--- src/rtl/sap_pkg.sv ---
// ---------------------------------------------------------------------------
// sap_pkg
// Shared definitions for the SAP-1 controller-sequencer and the datapath
// blocks around it: opcode values, the one-hot T-state encoding and the
// control-word layout driven onto the register/bus enables.
// ---------------------------------------------------------------------------
package sap_pkg;

    localparam int OP_W  = 4;
    localparam int NUM_T = 6;

    localparam logic [OP_W-1:0] OP_LDA = 4'b0000;
    localparam logic [OP_W-1:0] OP_ADD = 4'b0001;
    localparam logic [OP_W-1:0] OP_SUB = 4'b0010;
    localparam logic [OP_W-1:0] OP_OUT = 4'b1110;
    localparam logic [OP_W-1:0] OP_HLT = 4'b1111;

    // One-hot ring positions, bit0 = T1.
    typedef enum logic [NUM_T-1:0] {
        T1 = 6'b000001,
        T2 = 6'b000010,
        T3 = 6'b000100,
        T4 = 6'b001000,
        T5 = 6'b010000,
        T6 = 6'b100000
    } t_state_e;

    // Control word, MSB first. mem_enable is active-low towards the bus:
    // 1 keeps the RAM output tri-stated.
    typedef struct packed {
        logic pc_inc;
        logic pc_en;
        logic mar_load;
        logic mem_enable;
        logic ir_load;
        logic ir_en;
        logic a_load;
        logic a_en;
        logic b_load;
        logic out_load;
        logic alu_sub;
        logic alu_en;
    } ctrl_t;

    localparam ctrl_t CTRL_IDLE = 12'h100;

    function automatic logic is_alu_op(input logic [OP_W-1:0] op);
        return (op == OP_ADD) || (op == OP_SUB);
    endfunction

endpackage

--- src/rtl/sap_ring_counter.sv ---
// ---------------------------------------------------------------------------
// sap_ring_counter
// One-hot T1..T6 ring. Rotates one position per rising edge while advance
// is high, otherwise holds. Asynchronous reset returns the ring to T1.
// Ports:
//   clk      in   rising-edge clock
//   rst      in   asynchronous active-high reset
//   advance  in   rotate on this edge
//   t_state  out  one-hot ring position, bit0 = T1
// ---------------------------------------------------------------------------
module sap_ring_counter
    import sap_pkg::*;
(
    input  logic             clk,
    input  logic             rst,
    input  logic             advance,
    output logic [NUM_T-1:0] t_state
);

    t_state_e state;
    t_state_e next_state;

    always_ff @(posedge clk or posedge rst) begin
        if (rst) state <= T1;
        else     state <= next_state;
    end

    // Any non one-hot value falls back to T1 so the ring self-recovers.
    always_comb begin
        next_state = state;
        if (advance) begin
            case (state)
                T1:      next_state = T2;
                T2:      next_state = T3;
                T3:      next_state = T4;
                T4:      next_state = T5;
                T5:      next_state = T6;
                default: next_state = T1;
            endcase
        end
    end

    assign t_state = state;

endmodule

--- src/rtl/sap_controller.sv ---
// ---------------------------------------------------------------------------
// sap_controller
// SAP-1 controller-sequencer. Steps the T-state ring (fetch T1-T3, execute
// T4-T6), decodes the IR opcode into the control word and holds the sticky
// halt flag. Supports free-run and single-step operation.
// Ports:
//   clk, rst          clock, asynchronous active-high reset
//   run, step         free-run enable / single-step pulse (used when run=0)
//   ir_opcode         IR[7:4]
//   t_state, halted   one-hot ring position, sticky halt flag
//   pc_inc .. alu_en  control lines to PC, MAR, RAM, IR, A, B, ALU, OUT
// ---------------------------------------------------------------------------
module sap_controller
    import sap_pkg::*;
(
    input  logic             clk,
    input  logic             rst,
    input  logic             run,
    input  logic             step,
    input  logic [OP_W-1:0]  ir_opcode,
    output logic [NUM_T-1:0] t_state,
    output logic             halted,
    output logic             pc_inc,
    output logic             pc_en,
    output logic             mar_load,
    output logic             mem_enable,
    output logic             ir_load,
    output logic             ir_en,
    output logic             a_load,
    output logic             a_en,
    output logic             b_load,
    output logic             out_load,
    output logic             alu_sub,
    output logic             alu_en
);

    logic  go;
    logic  halt_hit;
    logic  advance;
    ctrl_t ctrl;

    assign go       = !halted && (run || step);
    assign halt_hit = (t_state == T4) && (ir_opcode == OP_HLT);
    // HLT freezes the ring at T4 instead of rotating to T5.
    assign advance  = go && !halt_hit;

    sap_ring_counter u_ring (
        .clk     (clk),
        .rst     (rst),
        .advance (advance),
        .t_state (t_state)
    );

    // Sticky halt: set on the T4 edge of HLT, cleared only by reset.
    always_ff @(posedge clk or posedge rst) begin
        if (rst)                  halted <= 1'b0;
        else if (go && halt_hit)  halted <= 1'b1;
    end

    // Control decode. Gating with rst makes the controls drop immediately
    // on an asynchronous reset, not just at the next edge.
    always_comb begin
        ctrl = CTRL_IDLE;
        if (!rst && !halted) begin
            case (t_state)
                T1: begin
                    ctrl.pc_en    = 1'b1;
                    ctrl.mar_load = 1'b1;
                end
                T2: ctrl.pc_inc = 1'b1;
                T3: begin
                    ctrl.mem_enable = 1'b0;
                    ctrl.ir_load    = 1'b1;
                end
                T4: begin
                    if ((ir_opcode == OP_LDA) || is_alu_op(ir_opcode)) begin
                        ctrl.ir_en    = 1'b1;
                        ctrl.mar_load = 1'b1;
                    end else if (ir_opcode == OP_OUT) begin
                        ctrl.a_en     = 1'b1;
                        ctrl.out_load = 1'b1;
                    end
                end
                T5: begin
                    if (ir_opcode == OP_LDA) begin
                        ctrl.mem_enable = 1'b0;
                        ctrl.a_load     = 1'b1;
                    end else if (is_alu_op(ir_opcode)) begin
                        ctrl.mem_enable = 1'b0;
                        ctrl.b_load     = 1'b1;
                    end
                end
                T6: begin
                    if (is_alu_op(ir_opcode)) begin
                        ctrl.alu_en = 1'b1;
                        ctrl.a_load = 1'b1;
                    end
                end
                default: ctrl = CTRL_IDLE;
            endcase
            if ((ir_opcode == OP_SUB) && (t_state inside {T4, T5, T6}))
                ctrl.alu_sub = 1'b1;
        end
    end

    assign pc_inc     = ctrl.pc_inc;
    assign pc_en      = ctrl.pc_en;
    assign mar_load   = ctrl.mar_load;
    assign mem_enable = ctrl.mem_enable;
    assign ir_load    = ctrl.ir_load;
    assign ir_en      = ctrl.ir_en;
    assign a_load     = ctrl.a_load;
    assign a_en       = ctrl.a_en;
    assign b_load     = ctrl.b_load;
    assign out_load   = ctrl.out_load;
    assign alu_sub    = ctrl.alu_sub;
    assign alu_en     = ctrl.alu_en;

    // Only one W-bus driver at a time; PC never counts while it drives.
    bus_exclusive: assert property (@(posedge clk) disable iff (rst)
        $onehot0({pc_en, ir_en, a_en, alu_en, !mem_enable}));
    pc_exclusive: assert property (@(posedge clk) disable iff (rst)
        !(pc_inc && pc_en));

endmodule
--- config.mk ---
export PLATFORM = ihp-sg13g2
export DESIGN_NAME = sap_controller
export DESIGN_NICKNAME = d
export VERILOG_FILES = /design/src/rtl/sap_pkg.sv /design/src/rtl/sap_ring_counter.sv /design/src/rtl/sap_controller.sv
export SDC_FILE = /design/constraint.sdc
export NUM_CORES = 1
export LEC_CHECK = 0
export ABC_AREA = 1
export BUFFER_PORTS_ARGS = -buffer_cell sg13g2_buf_2
export CORE_MARGIN = 20
export CORE_UTILIZATION = 25
export CTS_CLUSTER_SIZE = 8
export DETAILED_ROUTE_END_ITERATION = 12
export PLACE_DENSITY = 0.46
export SETUP_SLACK_MARGIN = 0.1
export SYNTH_ARGS = -nofsm -noshare
export SYNTH_HDL_FRONTEND = slang
export SYNTH_SLANG_ARGS = --single-unit
--- constraint.sdc ---
create_clock -name clk -period 1.5 [get_ports clk]
set_input_delay 0.075 -clock clk [delete_from_list [all_inputs] [get_ports clk]]
set_output_delay 0.075 -clock clk [all_outputs]
set_load 0.05 [all_outputs]
# Word-level counts from Yosys, hierarchy flattened
# Cells that the tools add are included.
# word_totals
out_inout_bits	19
elab_cells	47
in_bits	8
register_bits	7
# op_classes
n_eq_ne	10
n_reduce_logical	14
n_mux	21
# op_table
op	count
case mux 6 bit (5 select lines)	1
two-way mux 1 bit	16
two-way mux 12 bit	1
equality test 4 bit, second input constant	2
equality test 6 x 1 -> 1 bit, second input constant	1
equality test 6 x 2 -> 1 bit, second input constant	1
equality test 6 x 3 -> 1 bit, second input constant	1
equality test 6 x 4 -> 1 bit, second input constant	1
equality test 6 x 5 -> 1 bit, second input constant	1
equality test 6 bit, second input constant	1
logical AND 1 bit	6
case mux 1 bit (2 select lines)	3
equality test 4 x 1 -> 1 bit, second input constant	1
equality test 4 x 2 -> 1 bit, second input constant	1
zero test 4 bit	1
zero test 1 bit	3
logical OR 1 bit	3
nonzero test 3 bit	1

# Longest topological paths before layout
# depth
word_depth	6
mapped_depth	8

# Hierarchy
# Synthesis repeated with hierarchy kept, for this count alone.
# hier_totals
cells_unflattened	104
area_unflattened_um2	1143.1
# by_module_without_submodules
mod	cells_each	area_per_inst_um2	seq_area_each_um2	n_inst
sap_ring_counter	43	624.2	293.9	1
sap_controller	61	518.9	49.0	1

# Worst setup path before layout
# Ideal clock, no wire load.
# synth_path
path_kind	register to output
startpoint	register u_ring.state[3], in the netlist u_ring.t_state[3]
endpoint	output port out_load
t_required_ps	1425
setup_slack_ps	-273
arrival_ps	1698
path_stages_with_launch	8
cell_sequence	dfrbpq_1 > inv_1 > nor2_1 > inv_1 > nor2_2 > inv_1 > nor4_1 > buf_1
# synth_via
elab_chain_cells	3
# synth_rtl
element	line	text
from (decl)	sap_ring_counter.sv:20	t_state_e state;
from (signal assigned)	sap_ring_counter.sv:25	else state <= next_state;
equality test 6 x 4 -> 1 bit	sap_controller.sv:65	case (t_state)
two-way mux 1 bit	sap_controller.sv:65	
two-way mux 12 bit	sap_controller.sv:64	if (!rst && !halted) begin
to (decl)	sap_controller.sv:32	output logic out_load,
# Every way passes these cells.

# Final worst setup path
# layout_path
startpoint	register halted
endpoint	output port a_load
# layout_via
elab_chain_cells	3
# layout_rtl
element	line	text
from (decl)	sap_controller.sv:22	output logic halted,
from (signal assigned)	sap_controller.sv:56	if (rst) halted <= 1'b0;
from (signal assigned)	sap_controller.sv:57	else if (go && halt_hit) halted <= 1'b1;
zero test 1 bit	sap_controller.sv:64	
logical AND 1 bit	sap_controller.sv:64	
two-way mux 12 bit	sap_controller.sv:64	
to (decl)	sap_controller.sv:29	output logic a_load,
# Every way passes these cells.

==> out/metrics.cfg <==
[setup_path]
crit_arrival_ns=1.13
crit_type=reg -> out
start_kind=flip-flop
cp.required_ns=1.42
critPathMaxFanout=4
end_kind=output pin

[routing]
post_drt_wl_per_cell_um=20.87
metal2_length_mm=1.416
route.metal4.wl_um=18
viasPerCell=5.042
metal3_length_mm=1.050
route.detailed.drc=0
drtPass1Iterations=4
drt_iter0_drc=50
vias=600
postRouteWirelength_mm=2.484
ant_nets=0

[yosys]
synth_nets=98
synth-xor-area-share_pct=0
synth_compound_area_share_pct=7.353
yosysWarningCount=1
yosysUniqueCellTypes=15
yosysTopAreaCellShare_pct=34.74
synth_simple_gate_area_share_pct=47.79
yosysSeqAreaShare_pct=34.74
syn_avg_cell_area_um2=10.97
synthCells=90
synth_area_um2=987.0
synthTopCellsByArea=dfrbpq_1 (35%), nand2_1 (15%), nor2_1 (11%), inv_1 (8.3%), nor3_1 (6.4%)
synth_comb_area_leader=simple AND/OR/NAND/NOR gates
synth-seq-cells=7
synthMuxAreaShare_pct=0
yosysTopAreaCell=dfrbpq_1

[clock_tree]
postCtsSetupBuffers=0
cts_tree=done
cts_hold_buf=0
cts_inserted_buffers=3
worstSkewPairLatency_ns=0.15
cts_resized=0
cts_root_buf=buf_2
cts.sinks=7
cts.htree.levels=1
clock_path_buffers=2
cts.clk_slew.worst_paths_ns=0.05

[die]
well_tap_count=0
die_area_mm2=0.01058
io_pins=27
num_rows=15
fp.dieW_um=102.8
coreArea_mm2=0.003538
die_h_um=102.8
initial_core_util_pct=27.90

[layout]
area_growth_pct=28.31
final_cells=119
fin_nets=128
n_antenna_cell=0
drive_gt1_share_pct=31.09

[pwr]
p_leak_nw=142.3
ir_worst_vdd_uv=1979
power_density_mw_per_mm2=272.5

[sta]
setup_violations=0
fin_crit_ns=1.203
finalSetupTns_ns=0
drv_slew=0
worst_pin_slew_ns=0.2744
drv_fanout=0
max_freq_ghz=0.8314
hold_violations=0
period_share_pct=80.19
maxSlewHeadroom_pct=89.06
finalClockSkew_ns=0.003908
rsz0062_at_grt=no

[grt]
grt_max_degree=8
grt_pass1_vias=632
grt.overflow.total=0
antenna_found_initial=0
grt_usage_pct=3.401
grt_pass1_wl_mm=3.916

[run_status]
status=finished, final reports clean

[place]
port_buffers=26
place_congestion=0.5027
placed_cells=115
hpwl_mm=2.097

[worst_hold_path]
min_path_type=in -> reg

[job]
maxCapViolations=0

-- per-layer routing --
metal   up-vias  track usage, %  share of wire (%)
Metal1      341               -                  -
Metal2      255           8.500                 57
Metal3        4           5.482                 42
Metal4        0               0               0.72
Metal5        -               0                  0
-- area by class of cell --
| cell class | count | area, um^2 |
|---|---|---|
| clock inverters | 1 | 5.443 |
| repair buffers | 26 | 235.9 |
| fillers | 253 | 2272 |
| clock buffers | 3 | 27.22 |
| multi-input cells | 66 | 562.5 |
| flip-flops and latches | 7 | 342.9 |
| inverters | 16 | 92.53 |
-- cells in the mapped netlist (all sizes together) --
| library cell | instances |
|---|---|
| a21oi | 4 |
| buf | 1 |
| dfrbpq | 7 |
| inv | 16 |
| nand2 | 23 |
| nand2b | 2 |
| nand3 | 6 |
| nor2 | 18 |
| nor2b | 1 |
| nor3 | 7 |
| nor4 | 1 |
| o21ai | 4 |
-- per-stage QoR --
step	area (um^2)	total power [mW]	util (%)	setup slack [ns]	hold WS (ns)
4_1_cts	1266	0.3481	35.79	0.2903	0.2335
6_report	1266	0.3450	35.79	0.2972	0.2367
5_1_grt	1266	0.3567	35.79	0.1410	0.2630
2_1_floorplan	1005	0.2526	-	0.07377	0.2937
3_3_place_gp	1234	0.2616	34.87	0.4302	0.3014
3_5_place_dp	1234	0.2614	34.87	0.3734	0.3062
-- sequential cells by signal, indices dropped and copies added, names as in the netlist --
register,count
halted,1
u_ring.t_state,6
-- critical path, cell delays in order, from the launching register on --
cell      delay [ns]
dfrbpq_1        0.20
nor2_1          0.15
nand2_1         0.10
nor2_1          0.10
inv_1           0.08
nor2_1          0.06
nand2_1         0.07
o21ai_1         0.05
buf_2           0.16
-- report_power, final --
group	switching (mW)	internal [mW]	total, mW
Combinational	0.00830	0.00614	0.0145
Clock	0.0456	0.0415	0.0873
Sequential	0	0.243	0.243
-- path summary, 6_finish.rpt --
check / slack (ns) / startpoint / end / depth (start not counted)
max in group asynchronous: 1.17 / rst / u_ring.t_state[1]$_DFFE_PP0P_ / 2
worst min-delay path: 0.24 / step / u_ring.t_state[4]$_DFFE_PP0P_ / 4
min in group asynchronous: 0.31 / rst / halted$_DFFE_PP0P_ / 2
worst max register to register: 0.34 / u_ring.t_state[0]$_DFFE_PP1P_ / u_ring.t_state[5]$_DFFE_PP0P_ / 8
worst min register to register: 0.32 / halted$_DFFE_PP0P_ / halted$_DFFE_PP0P_ / 2
worst max-delay path: 0.30 / halted$_DFFE_PP0P_ / a_load / 8
-- cell families after synthesis --
kind of cell,after synthesis
buf+inv,17
simple gates,58
flops,7
compound gates,8
-- placed cells by master, fill, tap and decap left out --
master / count
nand2_2: 2
o21ai_1: 4
inv_1: 16
nand2_1: 21
nor3_2: 1
inv_4: 1
a21oi_1: 4
buf_2: 29
nor2_1: 15
nor2_2: 3
nand3_1: 6
nor3_1: 6
nor2b_1: 1
nor4_2: 1
dfrbpq_1: 7
nand2b_1: 2
Power figures use the tool's default switching activity.
